The PDK used here is IHP SG13G2 with a modified .lib file: the timing, capacitance and power values were changed, while the .lef, .gds and wire RC files are unchanged. All results below are for the modified .lib, and differ from what the original PDK gives.

<file path="src/rtl/alu_pkg.sv">
// Shared ALU definitions: opcode constants and the request record held in the
// issue FIFO. When ALU_FWD_EN is defined the record also carries the two
// operand-forwarding flags.
package alu_pkg;

  localparam int ALU_W = 32;

  localparam logic [2:0] ALU_ADD = 3'b000;
  localparam logic [2:0] ALU_SUB = 3'b001;
  localparam logic [2:0] ALU_AND = 3'b010;
  localparam logic [2:0] ALU_OR  = 3'b011;
  localparam logic [2:0] ALU_SRL = 3'b100;
  localparam logic [2:0] ALU_SRA = 3'b101;

  typedef struct packed {
`ifdef ALU_FWD_EN
    logic             a_fwd;
    logic             b_fwd;
`endif
    logic [2:0]       op;
    logic [ALU_W-1:0] b;
    logic [ALU_W-1:0] a;
  } alu_req_t;

  localparam int ALU_REQ_W = $bits(alu_req_t);

endpackage

</file>
<file path="src/rtl/alu.sv">
// Combinational 32-bit ALU. Codes 110/111 produce zero.
module alu
  import alu_pkg::*;
(
  input  logic [31:0] A,
  input  logic [31:0] B,
  input  logic [2:0]  ALUOp,
  output logic [31:0] C
);

  // Opcode decode; shift amount is the low five bits of B
  always_comb begin
    C = '0;
    case (ALUOp)
      ALU_ADD: C = A + B;
      ALU_SUB: C = A - B;
      ALU_AND: C = A & B;
      ALU_OR:  C = A | B;
      ALU_SRL: C = A >> B[4:0];
      ALU_SRA: C = $unsigned($signed(A) >>> B[4:0]);
      default: C = '0;
    endcase
  end

endmodule

</file>
<file path="src/rtl/alu_req_fifo.sv">
// DEPTH-entry synchronous FIFO for ALU requests. Pushes while full are
// dropped even if a pop happens the same cycle; pops while empty are ignored.
module alu_req_fifo #(
  parameter int DEPTH = 4,
  parameter int WIDTH = 8
) (
  input  logic                       clk,
  input  logic                       rst_n,
  input  logic                       push_i,
  input  logic [WIDTH-1:0]           data_i,
  input  logic                       pop_i,
  output logic [WIDTH-1:0]           data_o,
  output logic                       full_o,
  output logic                       empty_o,
  output logic [$clog2(DEPTH+1)-1:0] count_o
);

  localparam int PW = $clog2(DEPTH);
  localparam int CW = $clog2(DEPTH+1);

  logic [DEPTH-1:0][WIDTH-1:0] mem_q;
  logic [PW-1:0]               wr_ptr_q, rd_ptr_q;
  logic [CW-1:0]               count_q, count_d;
  logic                        do_push, do_pop;

  assign full_o  = (count_q == CW'(DEPTH));
  assign empty_o = (count_q == '0);
  assign count_o = count_q;
  assign data_o  = mem_q[rd_ptr_q];

  assign do_push = push_i & ~full_o;
  assign do_pop  = pop_i & ~empty_o;

  // Occupancy: simultaneous push and pop leaves it unchanged
  always_comb begin
    count_d = count_q;
    case ({do_push, do_pop})
      2'b10:   count_d = count_q + CW'(1);
      2'b01:   count_d = count_q - CW'(1);
      default: count_d = count_q;
    endcase
  end

  // Pointers and count; power-of-two depth makes pointer wrap free
  always_ff @(posedge clk or negedge rst_n) begin
    if (!rst_n) begin
      wr_ptr_q <= '0;
      rd_ptr_q <= '0;
      count_q  <= '0;
    end else begin
      if (do_push) wr_ptr_q <= wr_ptr_q + PW'(1);
      if (do_pop)  rd_ptr_q <= rd_ptr_q + PW'(1);
      count_q <= count_d;
    end
  end

  // Storage needs no reset: entries are only read once counted valid
  always_ff @(posedge clk) begin
    if (do_push) mem_q[wr_ptr_q] <= data_i;
  end

endmodule

</file>
<file path="src/rtl/alu_issue.sv">
// ALU issue stage: queues requests, feeds the FIFO head to the ALU and
// registers the result into a valid/ready output stage, one op per cycle.
// Optional feature macro: ALU_FWD_EN (operands may take the last issued result).
module alu_issue
  import alu_pkg::*;
#(
  parameter int DEPTH = 4,
  parameter int W     = 32
) (
  input  logic         clk,
  input  logic         rst_n,
  input  logic         in_valid,
  output logic         in_ready,
  input  logic [W-1:0] in_a,
  input  logic [W-1:0] in_b,
  input  logic [2:0]   in_op,
  input  logic         in_a_fwd,
  input  logic         in_b_fwd,
  output logic         out_valid,
  input  logic         out_ready,
  output logic [W-1:0] out_c,
  output logic         out_zero,
  output logic         busy
);

  localparam int CW = $clog2(DEPTH+1);

  alu_req_t             req_in, head;
  logic [ALU_REQ_W-1:0] head_bits;
  logic                 full, empty, issue;
  logic [CW-1:0]        count;
  logic [W-1:0]         alu_a, alu_b, alu_c;

  logic         out_valid_q, out_zero_q;
  logic [W-1:0] out_c_q, last_c_q;

  // Pack the incoming request; forward flags only exist when enabled
  always_comb begin
    req_in    = '0;
    req_in.a  = in_a;
    req_in.b  = in_b;
    req_in.op = in_op;
`ifdef ALU_FWD_EN
    req_in.a_fwd = in_a_fwd;
    req_in.b_fwd = in_b_fwd;
`endif
  end

`ifndef ALU_FWD_EN
  logic unused_fwd;
  assign unused_fwd = in_a_fwd ^ in_b_fwd;
`endif

  alu_req_fifo #(.DEPTH(DEPTH), .WIDTH(ALU_REQ_W)) u_fifo (
    .clk     (clk),
    .rst_n   (rst_n),
    .push_i  (in_valid),
    .data_i  (req_in),
    .pop_i   (issue),
    .data_o  (head_bits),
    .full_o  (full),
    .empty_o (empty),
    .count_o (count)
  );

  assign head  = alu_req_t'(head_bits);
  assign issue = ~empty & (~out_valid_q | out_ready);

  // Operand select; forwarding is resolved against the last issued result
  always_comb begin
    alu_a = head.a;
    alu_b = head.b;
`ifdef ALU_FWD_EN
    if (head.a_fwd) alu_a = last_c_q;
    if (head.b_fwd) alu_b = last_c_q;
`endif
  end

  alu u_alu (
    .A     (alu_a),
    .B     (alu_b),
    .ALUOp (head.op),
    .C     (alu_c)
  );

  // Output stage: load on issue, clear valid on drain, keep data otherwise
  always_ff @(posedge clk or negedge rst_n) begin
    if (!rst_n) begin
      out_valid_q <= 1'b0;
      out_c_q     <= '0;
      out_zero_q  <= 1'b0;
      last_c_q    <= '0;
    end else if (issue) begin
      out_valid_q <= 1'b1;
      out_c_q     <= alu_c;
      out_zero_q  <= (alu_c == '0);
      last_c_q    <= alu_c;
    end else if (out_valid_q && out_ready) begin
      out_valid_q <= 1'b0;
    end
  end

  logic unused_count;
  assign unused_count = ^count;

  assign in_ready  = ~full;
  assign out_valid = out_valid_q;
  assign out_c     = out_c_q;
  assign out_zero  = out_zero_q;
  assign busy      = ~empty | out_valid_q;

endmodule
</file>
<file path="config.mk">
export PLATFORM = ihp-sg13g2
export DESIGN_NAME = alu_issue
export DESIGN_NICKNAME = d
export VERILOG_FILES = /design/src/rtl/alu_pkg.sv /design/src/rtl/alu.sv /design/src/rtl/alu_req_fifo.sv /design/src/rtl/alu_issue.sv
export SDC_FILE = /design/constraint.sdc
export NUM_CORES = 1
export LEC_CHECK = 0
export ABC_AREA = 1
export BUFFER_PORTS_ARGS = -buffer_cell sg13g2_buf_2
export CAP_MARGIN = 20
export CORE_ASPECT_RATIO = 0.6
export CORE_UTILIZATION = 55
export CTS_BUF_LIST = sg13g2_buf_8
export DETAILED_ROUTE_END_ITERATION = 10
export LIB_FILES = /design/modified/sg13g2_stdcell_typ_1p20V_25C.lib
export PLACE_DENSITY = 0.74
export SLEW_MARGIN = 20
export SYNTH_ARGS = -nofsm -noshare
export SYNTH_HDL_FRONTEND = slang
export SYNTH_SLANG_ARGS = --single-unit
</file>
<file path="constraint.sdc">
create_clock -name clk -period 6.5 [get_ports clk]
set_clock_uncertainty 0.1 [all_clocks]
set_input_delay 0.325 -clock clk [delete_from_list [all_inputs] [get_ports clk]]
set_output_delay 0.325 -clock clk [all_outputs]
set_load 0.01 [all_outputs]
</file>
<file path="ihp-sg13g2_excerpts/config.mk">
# Excerpt of ihp-sg13g2/config.mk
# The design's config.mk overrides what is set with ?=.
export DONT_USE_CELLS += \
sg13g2_lgcp_1 \
sg13g2_sighold \
sg13g2_slgcp_1 \
sg13g2_dfrbp_2
export IO_PLACER_V ?= Metal2
export IO_PLACER_H ?= Metal3
export CORE_MARGIN ?= 17.5
export PLACE_DENSITY ?= 0.65
export MIN_ROUTING_LAYER    ?= Metal2
export MAX_ROUTING_LAYER    ?= Metal5
</file>
<file path="ihp-sg13g2_excerpts/tech.lef">
# Excerpt of ihp-sg13g2/lef/sg13g2_tech.lef
LAYER Metal2
  TYPE ROUTING ;
  DIRECTION VERTICAL ;
  PITCH 0.48 ;
  WIDTH 0.20 ;
END Metal2
LAYER Metal3
  TYPE ROUTING ;
  DIRECTION HORIZONTAL ;
  PITCH 0.42 ;
  WIDTH 0.20 ;
END Metal3
LAYER Metal4
  TYPE ROUTING ;
  DIRECTION VERTICAL ;
  PITCH 0.48 ;
  WIDTH 0.20 ;
END Metal4
LAYER Metal5
  TYPE ROUTING ;
  DIRECTION HORIZONTAL ;
  PITCH 0.42 ;
  WIDTH 0.20 ;
END Metal5
# Excerpt of ihp-sg13g2/lef/sg13g2_stdcell.lef
SITE CoreSite
  CLASS CORE ;
  SIZE 0.48 BY 3.78 ;
END CoreSite
</file>
<file path="ihp-sg13g2_excerpts/setRC.tcl">
# Excerpt of ihp-sg13g2/setRC.tcl
# kohm/um and pF/um, for estimates until the routed wires are extracted.
set_layer_rc -layer Metal2 -resistance 2.53519E-03 -capacitance 1.69121E-04
set_layer_rc -layer Metal3 -resistance 1.54329E-03 -capacitance 1.82832E-04
set_layer_rc -layer Metal4 -resistance 6.31424E-04 -capacitance 1.66454E-04
set_layer_rc -layer Metal5 -resistance 6.84051E-04 -capacitance 8.57431E-05
set_wire_rc -signal -resistance 2.07259E-03 -capacitance 1.73072E-04
set_wire_rc -clock -resistance 2.48603E-03 -capacitance 1.44812E-04
</file>
<file path="ihp-sg13g2_excerpts/modified/cells.lib">
/* modified .lib (not the original values) */
/* An excerpt, not the whole library; the values are the modified ones that the flow read. It holds,
   for a selection of cell families, the type with the most total area after synthesis (run 1). It
   also covers part of the worst setup path after layout (run 1). Delay tables are given for some
   arcs of that path, cut to the rows and columns near its slews and loads. Further tables are
   examples, with their first few index points only. Other cells, attributes and tables are omitted.
   */
/* /design/modified/sg13g2_stdcell_typ_1p20V_25C.lib (modified) */
library (sg13g2_stdcell_typ_1p20V_25C) {
  delay_model : table_lookup;
  capacitive_load_unit (1,pf);
  leakage_power_unit : "1pW";
  time_unit : "1ns";
  voltage_unit : "1V";
  nom_voltage : 1.2;
  power_lut_template (POWER_7x7ds1) {
    variable_1 : input_transition_time;
    variable_2 : total_output_net_capacitance;
  }
  lu_table_template (TIMING_DELAY_7x7ds1) {
    variable_1 : input_net_transition;
    variable_2 : total_output_net_capacitance;
  }
  power_lut_template (passive_POWER_7x1ds1) {
    variable_1 : input_transition_time;
  }
  cell (sg13g2_a21oi_1) {
    area : 9.072;
    cell_leakage_power : 95.0159;
    pin (Y) {
      direction : "output";
      function : "!((A1*A2)+B1)";
      internal_power () {
        related_pin : "B1";
        rise_power (POWER_7x7ds1) {
          index_1 ("0.0186, 0.0966");
          index_2 ("0.001, 0.0234, 0.039");
          values ( \
            "0.00169768, 0.0020364, 0.00200516", \
            "0.00165268, 0.00184801, 0.00188437" \
          );
        }
      }
    }
    pin (A1) {
      direction : "input";
      capacitance : 0.0020796;
    }
    pin (A2) {
      direction : "input";
      capacitance : 0.00210415;
    }
    pin (B1) {
      direction : "input";
      capacitance : 0.00198602;
    }
  }
  cell (sg13g2_a21oi_2) {
    area : 14.5152;
    pin (Y) {
      direction : "output";
      function : "!((A1*A2)+B1)";
      timing () {
        related_pin : "A1";
        timing_sense : negative_unate;
        timing_type : combinational;
        cell_fall (TIMING_DELAY_7x7ds1) {
          index_1 ("0.0186, 0.0966");
          index_2 ("0.001, 0.0468");
          values ( \
            "0.0299584, 0.110912", \
            "0.0528908, 0.145798" \
          );
        }
      }
    }
    pin (A1) {
      direction : "input";
      capacitance : 0.004011;
    }
    pin (A2) {
      direction : "input";
      capacitance : 0.00419539;
    }
    pin (B1) {
      direction : "input";
      capacitance : 0.00389168;
    }
  }
  cell (sg13g2_and3_1) {
    area : 12.7008;
    cell_leakage_power : 131.996;
    pin (X) {
      direction : "output";
      function : "(A*B*C)";
      timing () {
        related_pin : "A";
        timing_sense : positive_unate;
        timing_type : combinational;
        cell_rise (TIMING_DELAY_7x7ds1) {
          index_1 ("0.0186, 0.0966");
          index_2 ("0.001, 0.0234, 0.039");
          values ( \
            "0.114174, 0.210195, 0.266028", \
            "0.154559, 0.251229, 0.307428" \
          );
        }
      }
    }
    pin (A) {
      direction : "input";
      capacitance : 0.00185108;
    }
    pin (B) {
      direction : "input";
      capacitance : 0.00183552;
    }
    pin (C) {
      direction : "input";
      capacitance : 0.00184141;
    }
  }
  cell (sg13g2_buf_1) {
    area : 7.2576;
    pin (X) {
      direction : "output";
      function : "A";
      timing () {
        related_pin : "A";
        timing_sense : positive_unate;
        timing_type : combinational;
        cell_rise (TIMING_DELAY_7x7ds1) {
          index_1 ("0.0966, 0.174, 0.3294");
          index_2 ("0.001, 0.0234, 0.039, 0.0648");
          values ( \
            "0.0846338, 0.152213, 0.196733, 0.269984", \
            "0.105864, 0.174195, 0.21863, 0.292005", \
            "0.135566, 0.206758, 0.25111, 0.324153" \
          );
        }
      }
    }
    pin (A) {
      direction : "input";
      capacitance : 0.00167491;
    }
  }
  cell (sg13g2_buf_16) {
    area : 45.36;
    cell_leakage_power : 1149.87;
    pin (X) {
      direction : "output";
      function : "A";
    }
    pin (A) {
      direction : "input";
      capacitance : 0.0126169;
    }
  }
  cell (sg13g2_dfrbpq_1) {
    area : 48.9888;
    cell_leakage_power : 408.413;
    pin (Q) {
      direction : "output";
      function : "IQ";
      timing () {
        related_pin : "CLK";
        timing_sense : non_unate;
        timing_type : rising_edge;
        cell_rise (TIMING_DELAY_7x7ds1) {
          index_1 ("0.0186, 0.0966");
          index_2 ("0.039, 0.0648, 0.108, 0.18");
          values ( \
            "0.278116, 0.353579, 0.479098, 0.688234", \
            "0.318291, 0.393378, 0.51898, 0.72825" \
          );
        }
      }
    }
    pin (CLK) {
      direction : "input";
      capacitance : 0.00224344;
      internal_power () {
        rise_power (passive_POWER_7x1ds1) {
          index_1 ("0.0186, 0.0966");
          values ( \
            "0.00894791, 0.00863501" \
          );
        }
      }
    }
    pin (D) {
      direction : "input";
      capacitance : 0.00114989;
    }
    pin (RESET_B) {
      direction : "input";
      capacitance : 0.00412019;
    }
    ff (IQ,IQN) {
      clear : "RESET_B'";
      clocked_on : "CLK";
      next_state : "D";
    }
  }
  cell (sg13g2_inv_1) {
    area : 5.4432;
    cell_leakage_power : 49.1425;
    pin (Y) {
      direction : "output";
      function : "!(A)";
      timing () {
        related_pin : "A";
        timing_sense : negative_unate;
        timing_type : combinational;
        cell_fall (TIMING_DELAY_7x7ds1) {
          index_1 ("0.0966, 0.174");
          index_2 ("0.001, 0.0234");
          values ( \
            "0.0432558, 0.128457", \
            "0.0549434, 0.165566" \
          );
        }
      }
    }
    pin (A) {
      direction : "input";
      capacitance : 0.00200722;
    }
  }
  cell (sg13g2_nand2_1) {
    area : 7.2576;
    cell_leakage_power : 64.9965;
    pin (Y) {
      direction : "output";
      function : "!(A*B)";
      timing () {
        related_pin : "A";
        timing_sense : negative_unate;
        timing_type : combinational;
        cell_fall (TIMING_DELAY_7x7ds1) {
          index_1 ("0.0186, 0.0966");
          index_2 ("0.001, 0.0234, 0.039");
          values ( \
            "0.0358777, 0.147729, 0.223581", \
            "0.0629881, 0.197063, 0.273911" \
          );
        }
      }
    }
    pin (A) {
      direction : "input";
      capacitance : 0.00274163;
    }
    pin (B) {
      direction : "input";
      capacitance : 0.00282921;
    }
  }
  cell (sg13g2_nor2_1) {
    area : 7.2576;
    cell_leakage_power : 109.459;
    pin (Y) {
      direction : "output";
      function : "!(A+B)";
      internal_power () {
        related_pin : "B";
        rise_power (POWER_7x7ds1) {
          index_1 ("0.0186, 0.0966, 0.174");
          index_2 ("0.001, 0.0234");
          values ( \
            "0.00218997, 0.00259958", \
            "0.00210819, 0.00235125", \
            "0.00225926, 0.00232957" \
          );
        }
      }
    }
    pin (A) {
      direction : "input";
      capacitance : 0.0022197;
    }
    pin (B) {
      direction : "input";
      capacitance : 0.00213091;
    }
  }
  cell (sg13g2_nor2b_2) {
    area : 12.7008;
    pin (Y) {
      direction : "output";
      function : "!(A+!B_N)";
      timing () {
        related_pin : "A";
        timing_sense : negative_unate;
        timing_type : combinational;
        cell_rise (TIMING_DELAY_7x7ds1) {
          index_1 ("0.0186, 0.0966, 0.174");
          index_2 ("0.001, 0.0468");
          values ( \
            "0.0279569, 0.151895", \
            "0.0466878, 0.184041", \
            "0.0561499, 0.214598" \
          );
        }
      }
    }
    pin (A) {
      direction : "input";
      capacitance : 0.0041403;
    }
    pin (B_N) {
      direction : "input";
      capacitance : 0.00195674;
    }
  }
  cell (sg13g2_o21ai_1) {
    area : 9.072;
    cell_leakage_power : 173.497;
    pin (Y) {
      direction : "output";
      function : "!((A1+A2)*B1)";
      timing () {
        related_pin : "A1";
        timing_sense : negative_unate;
        timing_type : combinational;
        cell_fall (TIMING_DELAY_7x7ds1) {
          index_1 ("0.0186, 0.0966, 0.174, 0.3294");
          index_2 ("0.001, 0.0234");
          values ( \
            "0.0463427, 0.141384", \
            "0.0732122, 0.176555", \
            "0.089886, 0.206298", \
            "0.11147, 0.254549" \
          );
        }
      }
    }
    pin (A1) {
      direction : "input";
      capacitance : 0.00340527;
    }
    pin (A2) {
      direction : "input";
      capacitance : 0.00337401;
    }
    pin (B1) {
      direction : "input";
      capacitance : 0.00324173;
    }
  }
  cell (sg13g2_tiehi) {
    area : 7.2576;
    cell_leakage_power : 53.4208;
    pin (L_HI) {
      direction : "output";
      function : "1";
    }
  }
  cell (sg13g2_xnor2_1) {
    area : 14.5152;
    cell_leakage_power : 272.674;
    pin (Y) {
      direction : "output";
      function : "!(A^B)";
      timing () {
        related_pin : "A";
        timing_sense : non_unate;
        timing_type : combinational;
        cell_rise (TIMING_DELAY_7x7ds1) {
          index_1 ("0.0186, 0.0966, 0.174");
          index_2 ("0.001, 0.0234");
          values ( \
            "0.0500444, 0.171502", \
            "0.0753828, 0.201096", \
            "0.0911234, 0.226658" \
          );
        }
      }
    }
    pin (A) {
      direction : "input";
      capacitance : 0.00387904;
    }
    pin (B) {
      direction : "input";
      capacitance : 0.00351093;
    }
  }
}
</file>
Results with the modified .lib:
# Yosys cells after proc, flatten, opt, wreduce, memory -nomap -nowiden
# Index checks and enable logic that the tools add are counted.
# word_totals
out_inout_bits	36
inputBits	73
regBits	309
# op_classes
reduce_logical	7
muxes	9
magnitude_cmp	3
bitwise	10
add_sub_neg	6
eq_ne	8
shift	2
# op_table
cell	count
bitwise mux 268 bit	1
case mux 32 bit (6 select lines)	1
binary-select mux 67 bit (select 2 bit)	1
demux 67 bit (select 2 bit)	1
two-way mux 67 bit	2
adder 32 bit	1
AND 32 bit	1
logical NOT 32 bit	1
bitwise OR 32 bit	1
right shift 32 x 5 -> 32 bit	1
>>> shifter 32 x 5 -> 32 bit	1
subtractor 32 bit	1
== test 3 bit (second input constant)	3
== test 3 x 2 -> 1 bit (second input constant)	2
logical NOT 3 bit	2
less-than comparator 2 x 3 -> 1 bit (second input constant)	2
case mux 3 bit (2 select lines)	1
adder 2 x 1 -> 2 bit (second input constant)	2
nonzero test 2 bit	2
adder 3 x 1 -> 3 bit (second input constant)	1
AND 1 bit	3
== test 3 x 1 -> 1 bit (second input constant)	1
NOT 1 bit	3
subtractor 3 x 1 -> 3 bit (second input constant)	1
6 further kinds	9

# Longest topological paths before layout
# Gate-level depths: netlist (run 1).
# depth
depth_word	6
ltp_mapped	49

# Modules after synthesis
# From an unflattened synthesis (run 1), not the netlist that was laid out.
# hier_totals
hier_cells	2658
area_unflattened_um2	37637.0
# modules_own_cells
module	cells_per_inst	seq_area_each_um2	instances	area_per_inst_um2
alu_req_fifo	1566	13471.9	1	26021.4
alu	976	0.0	1	8845.0
alu_issue	116	1665.6	1	2770.6

# Worst setup path before layout (run 1)
# Ideal clock, no wire load.
# synth_path
kind	flip-flop to flip-flop
start	reg u_fifo.rd_ptr_q[0]
end	reg out_zero_q (netlist: out_zero)
path_stages_with_launch	44
slack_ns	3.225
synth_period_minus_slack_ns	3.275
arrival_ns	3.056
path_buffers	12
path_cell_list	dfrbpq_1 > buf_16 > buf_16 > buf_16 > buf_16 > buf_8 > buf_16 > buf_8 > buf_16 > buf_16 > buf_8 > buf_4 > a21oi_1 > a21oi_1 > buf_2 > nor2_1 > a21oi_1 > a21oi_1 > [8 not listed] > nand4_1 > nor3_1 > nand3_1 > nor3_1 > nand3_1 > nor3_1 > nand2_1 > nor2b_1 > nand3_1 > nor2_1 > nand2_1 > nor2b_1 > nand2_1 > nor2b_1 > nand3_1 > nor2b_2 > a21oi_2 > inv_2
# synth_via
elab_chain_len	5
word_cells_on_any_way	16
# synth_lines
element	line_no	rtl
start, declared	alu_req_fifo.sv:22	logic [PW-1:0] wr_ptr_q, rd_ptr_q;
start signal, assigned	alu_req_fifo.sv:52	if (do_pop) rd_ptr_q <= rd_ptr_q + PW'(1);
binary-select mux 67 bit (select 2 bit) *	alu_req_fifo.sv:29	assign data_o = mem_q[rd_ptr_q];
two-way mux 67 bit (not written as such) *	alu_req_fifo.sv:29	
subtractor 32 bit (tied with other cells)	alu.sv:16	ALU_SUB: C = A - B;
case mux 32 bit (6 select lines) *	alu.sv:14	case (ALUOp)
logical NOT 32 bit *	alu_issue.sv:96	out_zero_q <= (alu_c == '0);
end signal, assigned	alu_issue.sv:96	
end, declared	alu_issue.sv:34	logic out_valid_q, out_zero_q;
# Every way passes the cells marked *; elsewhere a longest branch is shown, timed or not. The select of a mux whose other input is x is not followed.
# A chain may end at the register's enable or synchronous reset.

# Worst setup path after layout (run 1)
# Ends and elaborated chain as after synthesis.

# Cells and area after synthesis (run 1), for the excerpt's cell types
# synth_cells_by_type
cell_type	count	total_area_um2
dfrbpq_1	309	15137.5
a21oi_1	561	5089.4
nor2_1	515	3737.7
inv_1	290	1578.5
buf_16	33	1496.9
nand2_1	125	907.2
buf_1	120	870.9
o21ai_1	65	589.7
xnor2_1	35	508.0
a21oi_2	20	290.3
nor2b_2	19	241.3
and3_1	3	38.1
tiehi	1	7.3
other types (24)	475	5532.6
total	2571	36025.4

# Worst setup path after layout (run 1), arc by arc
# Loads are pin plus wire capacitance. Wire resistance can move a delay away from a plain table lookup.
# layout_path_start
kind	flip-flop to flip-flop
launch_clock_arrival_ns	0.2931
# layout_arcs
cell_type	arc	edges	input_wire_delay_ns	input_transition_ns	fanout	load_cap_pF	cell_delay_ns
dfrbpq_1	CLK->Q	rise->rise	0.0000	0.0310	7	0.0729	0.3813
buf_1	A->X	rise->rise	0.0032	0.3134	6	0.0644	0.3175
buf_1	A->X	rise->rise	0.0008	0.2723	8	0.0325	0.2204
buf_1	A->X	rise->rise	0.0002	0.1422	7	0.0323	0.1903
buf_1	A->X	rise->rise	0.0006	0.1406	7	0.0278	0.1769
buf_1	A->X	rise->rise	0.0003	0.1219	8	0.0338	0.1889
buf_1	A->X	rise->rise	0.0004	0.1466	6	0.0227	0.1641
buf_1	A->X	rise->rise	0.0005	0.1023	8	0.0299	0.1720
o21ai_1	A1->Y	rise->fall	0.0003	0.1303	1	0.0069	0.1092
nand2_2	B->Y	fall->rise	0.0001	0.0686	6	0.0456	0.1363
inv_1	A->Y	rise->fall	0.0026	0.1319	1	0.0030	0.0572
a21oi_1	A1->Y	fall->rise	0.0000	0.0386	2	0.0088	0.0827
[19 not listed]	-	-	-	-	-	-	-
nand2_1	B->Y	rise->fall	0.0000	0.0955	1	0.0025	0.0789
nor2b_1	A->Y	fall->rise	0.0000	0.0724	1	0.0041	0.0644
nand3_1	C->Y	rise->fall	0.0000	0.0554	1	0.0034	0.1001
nor2_1	A->Y	fall->rise	0.0000	0.0959	1	0.0032	0.0716
nand2_1	A->Y	rise->fall	0.0000	0.0470	1	0.0027	0.0551
nor2b_1	A->Y	fall->rise	0.0000	0.0512	1	0.0034	0.0540
nand2_1	A->Y	rise->fall	0.0000	0.0469	1	0.0028	0.0554
nor2b_1	A->Y	fall->rise	0.0000	0.0447	1	0.0068	0.0716
nand3_1	C->Y	rise->fall	0.0001	0.0694	1	0.0054	0.1205
nor2b_2	A->Y	fall->rise	0.0000	0.0911	1	0.0088	0.0686
a21oi_2	A1->Y	rise->fall	0.0001	0.0587	1	0.0043	0.0480
inv_2	A->Y	fall->rise	0.0000	0.0327	1	0.0029	0.0258
# layout_path_end
arrival_ns	5.0043
required_time_ns	6.5763
slack_ns	1.5720

Results with the modified .lib:
==> results.toml, run 1 <==
[critical_path]
cpMostUsedCell = "buf_1"
worstPathArrival_ns = 5.00
endpoint_kind = "register"
critPathKind = "register to register"
start_kind = "register"
cp.required_ns = 6.58
slowest_delay_ns = 0.38
cpMaxStageDelayCell = "dfrbpq_1"
crit_path_max_fanout = 8

[yosys]
synth_top_area_share_pct = 42.0
yosysMostFrequentCell = "a21oi_1"
synth_compound_area_share_pct = 22.9
synth_flop_cell = "dfrbpq_1"
yosysWarningCount = 1
synthTopCellsByCount = "a21oi_1, nor2_1, dfrbpq_1, inv_1, a21o_1"
synth_xor_area_share_pct = 2.18
synthDistinctLibCells = 37
ys_ff_latch = 309
syn_inst = 2571
synthMuxAreaShare_pct = 0
ys_seq_area_share_pct = 42.0
synth_top_area_cell = "dfrbpq_1"
syn_area_um2 = 36000
synth_area_leaders = "dfrbpq_1, a21oi_1, nor2_1"
synth_comb_area_leader = "compound AO/OA/AOI/OAI gates"
yosys.area_share.simple_pct = 19.8
synth.avg_cell_area_um2 = 14.0

[die]
nWellTaps = 0
pin_count = 109
core_um2 = 64800
die_h_um = 233
die_w_um = 365
start_util_pct = 55.6
dieArea_um2 = 85200
fp-row-count = 52

[routing]
drc = 0
drtIter0Drc = 1097
num_vias = 18000
totalWireLength_um = 77900
vias_per_cell = 5.92
ant_nets = 0
wire_per_inst_um = 25.7
dr.pass1.iters = 5

[global_routing]
grt-ovfl-total = 0
grt_antenna_before_repair = 0
grt_first_pass_wirelength_um = 121000
grt_use_total_pct = 11.8
grt_max_degree = 9
grt_pass1_vias = 18100

[status]
run_status = "completed"

[timing]
min_period_ns = 4.93
finalSetupViolCount = 0
rsz0062_at_grt = "false"
drv_slew = 0
drv_fanout = 0
relSlewSlack_pct = 76.7
finalSetupTns_ns = 0
hold_violations = 0
post-route-period-util_pct = 75.8
tightest_slew_ns = 0.584
clock.fmax_ghz = 0.203

[clock_tree]
cts_buffers = 48
hold_buffers = 0
clock_path_buffers = 3
cts_resized = 0
cts-root-buf = "buf_8"
post-cts-setup-buffer-count = 0
cts_sinks = 309
clk_pin_slew_ns = 0.03
tritoncts = "built"
cts_max_level = 3
clock_latency_ns = 0.30

[layout]
nFillCells = 3580
diodes = 0
drive_above_1_share_pct = 9.19
final_nets = 3108
syn2layout_area_growth_pct = 7.74

[hold_path]
hold_class = "input pin to register"

[place]
dp_hpwl_um = 63300
port_buffers = 106
gp_congestion = 0.626

[flow_run]
drv_cap = 0
[path summary, 6_finish.rpt]
| check | startpoint | end | slack (ns) | cells after the start |
|---|---|---|---|---|
| setup / recovery | u_fifo.rd_ptr_q[0] | out_zero | 1.57 | 42 |
| min in group asynchronous | rst_n | u_fifo.count_o[2] | 0.15 | 1 |
| hold reg to reg | u_fifo.mem_q[264] | u_fifo.mem_q[264] | 0.19 | 2 |
| hold / removal | out_ready | out_valid | 0.09 | 2 |
| max in group asynchronous | rst_n | out_c[14] | 5.27 | 5 |
| setup reg to reg | u_fifo.rd_ptr_q[0] | out_zero | 1.57 | 42 |
[kinds of logic (layout without fill, tap and decap cells)]
family / after synthesis / count (layout)
compound gates: 829 / 829
xor+xnor: 54 / 54
buf+inv: 496 / 694
flops: 309 / 309
other cells: 1 / 268
simple gates: 882 / 882
[cells in the final DEF, fill, tap and decap left out, drive strengths merged]
cell type and instances:
nor2b 90, nor3 48, a21o 135, and2 1, dfrbpq 309, nand4 2
a221oi 13, nand2b 10, xnor2 35, nand3b 2, nor2 543, and3 3
o21ai 65, xor2 19, nor4 17, a21oi 581, nand2 152, inv 312
tiehi 268, a22oi 35, nand3 14, buf 382
[routing by layer]
layer | wire, um | global-route usage (%) | vias to the layer above
Metal1 | - | - | 9252
Metal2 | 35900 | 25.4 | 8103
Metal3 | 37900 | 21.2 | 554
Metal4 | 2910 | 0.407 | 59
Metal5 | 1140 | 0.528 | -
[flip-flops by register name, indices dropped and copies added, names as in the netlist]
name,cells
out_zero,1
u_fifo.rd_ptr_q,2
u_fifo.wr_ptr_q,2
out_c,32
u_fifo.count_o,3
out_valid,1
u_fifo.mem_q,268
[through the flow]
| step | hold slack (ns) | cell area (um^2) | setup slack [ns] | utilization [%] | cells |
|---|---|---|---|---|---|
| floorplan | 0.163 | 38000 | 3.22 | - | 2838 |
| CTS | 0.0650 | 38800 | 1.65 | 59.9 | 3036 |
| detailed placement | 0.177 | 37600 | 1.71 | 58.1 | 2985 |
| global placement | 0.173 | 37600 | 1.72 | 58.1 | 2985 |
| global route | 0.0396 | 38800 | 1.19 | 59.9 | 3036 |
| finish | 0.0897 | 38800 | 1.57 | 59.9 | 3036 |
[area by class of cell]
type                            instances  area (um^2)  area share [%]
Clock buffer                           49         1160            2.98
Clock inverter                          2         12.7          0.0327
Tie cell                              268         1950            5.01
Inverter                              310         1780            4.60
Multi-Input combinational cell       1765        16200            41.7
Sequential cell                       309        15100            39.0
Timing Repair Buffer                  333         2610            6.72
[critical path, delay by kind of cell (launching register included)]
kind,cells,cell delay (ns)
AO/OA/AOI/OAI,8,0.63
buffers and inverters,10,1.57
flip-flops,1,0.38
AND/OR/NAND/NOR,24,2.12
Power of run 1 is left out: the tool's default activity adds up to more than one toggle a clock period on the data nets, which glitch-free logic cannot reach.
==> run 2: changes to the inputs <==
Clock period 6.5 ns to 4.7 ns, I/O delays scaled along.
Results with the modified .lib:
==> results.toml, run 2 (synthesis results as in run 1) <==
[clock_tree]
tritoncts = "built"
clock_latency_ns = 0.30
post-cts-setup-buffer-count = 0
cts_sinks = 309
cts-root-buf = "buf_8"
clk_pin_slew_ns = 0.04
cts_max_level = 3
cts_buffers = 48
clock_path_buffers = 3

[die]
pin_count = 109
die_h_um = 233
start_util_pct = 55.6
nWellTaps = 0
die_w_um = 365
dieArea_um2 = 85200
core_um2 = 64800
fp-row-count = 52

[timing]
drv_slew = 0
hold_violations = 0
drv_fanout = 0
finalSetupTns_ns = 0
post-route-period-util_pct = 92.5
min_period_ns = 4.35
rsz0062_at_grt = "false"
relSlewSlack_pct = 81.3
finalSetupViolCount = 0
tightest_slew_ns = 0.470
clock.fmax_ghz = 0.230

[place]
gp_congestion = 0.617
dp_hpwl_um = 62900
port_buffers = 106

[routing]
vias_per_cell = 5.88
drc = 0
ant_nets = 0
totalWireLength_um = 77100
dr.pass1.iters = 5
num_vias = 17900
drtIter0Drc = 1037
wire_per_inst_um = 25.3

[global_routing]
grt_use_total_pct = 11.7
grt_antenna_before_repair = 0
grt_max_degree = 9
grt_pass1_vias = 18000
grt-ovfl-total = 0
grt_first_pass_wirelength_um = 120000

[layout]
nFillCells = 3618
mostFrequentLayoutCells = "a21oi_1, nor2_1, dfrbpq_1, inv_1, tiehi"
final_common_cell = "a21oi_1"
largest-register = "u_fifo.mem_q"
drive_above_1_share_pct = 9.45
largest_reg_flops = 268
syn2layout_area_growth_pct = 8.03
diodes = 0
final_nets = 3119

[critical_path]
critPathKind = "register to register"
start_kind = "register"
critical_path.endpoint = "out_zero"
startpoint = "u_fifo.rd_ptr_q[0]"
rr_worst_depth = 41
cpMaxStageDelayCell = "dfrbpq_1"
timing.rr.end = "out_zero"
worstPathArrival_ns = 4.42
endpoint_kind = "register"
ff2ff_setup_slack_ns = 0.35
slowest_delay_ns = 0.39
timing.rr.start = "u_fifo.rd_ptr_q[0]"
cp.required_ns = 4.77
crit_path_max_fanout = 8

[hold_path]
hold_class = "input pin to register"

[status]
run_status = "completed"

[flow_run]
drv_cap = 0
-- run 2: stage by stage --
stage | cells | hold WS (ns) | setup WS [ns] | instance area (um^2) | util [%]
2_1_floorplan | 2838 | 0.163 | 1.42 | 38000 | -
3_3_place_gp | 2995 | 0.174 | 0.525 | 37700 | 58.2
3_5_place_dp | 2995 | 0.177 | 0.493 | 37700 | 58.2
4_1_cts | 3047 | 0.00739 | 0.458 | 38900 | 60.0
5_1_grt | 3047 | 0.00949 | 0.00389 | 38900 | 60.0
6_report | 3047 | 0.0424 | 0.353 | 38900 | 60.0
-- run 2: area by class of cell --
type | count | area (um^2) | share of cell area, %
Multi-Input combinational cell | 1765 | 16200 | 41.5
Clock inverter | 2 | 12.7 | 0.0326
Timing Repair Buffer | 344 | 2710 | 6.97
Tie cell | 268 | 1950 | 5.00
Sequential cell | 309 | 15100 | 38.9
Inverter | 310 | 1780 | 4.58
Clock buffer | 49 | 1160 | 2.97
-- run 2: worst min-delay path by stage --
stage                      startpoint           endpoint  slack [ns]  cells after the start
detailed placement  u_fifo.mem_q[228]  u_fifo.mem_q[228]        0.18                      2
global placement    u_fifo.count_o[0]  u_fifo.count_o[0]        0.17                      1
global route                    rst_n  u_fifo.count_o[1]       0.009                      1
finish                       in_b[26]  u_fifo.mem_q[259]        0.04                      3
CTS                             rst_n          out_valid       0.007                      1
floorplan           u_fifo.count_o[0]  u_fifo.count_o[0]        0.16                      1
-- run 2: timing repair --
action                                  in CTS  in global routing
endpoints found under the setup margin       0                  1
resized for setup                            0                  1
hold endpoints to repair                     1                  0
hold buffers                                 1                  0
-- run 2: critical path, delay by kind of cell (launching register included) --
kind	cells	cell delay (ns)
and+or+nand+nor	27	2.39
buffers and inverters	8	0.65
AOI/OAI and AO/OA	5	0.59
DFF	1	0.39
xor gates and xnor gates	1	0.10
-- run 2: routing by layer --
layer | track usage (%) | wire length (um)
Metal2 | 25.0 | 35300
Metal3 | 21.3 | 38000
Metal4 | 0.372 | 2840
Metal5 | 0.403 | 1040
Power of run 2 is left out for the same reason.
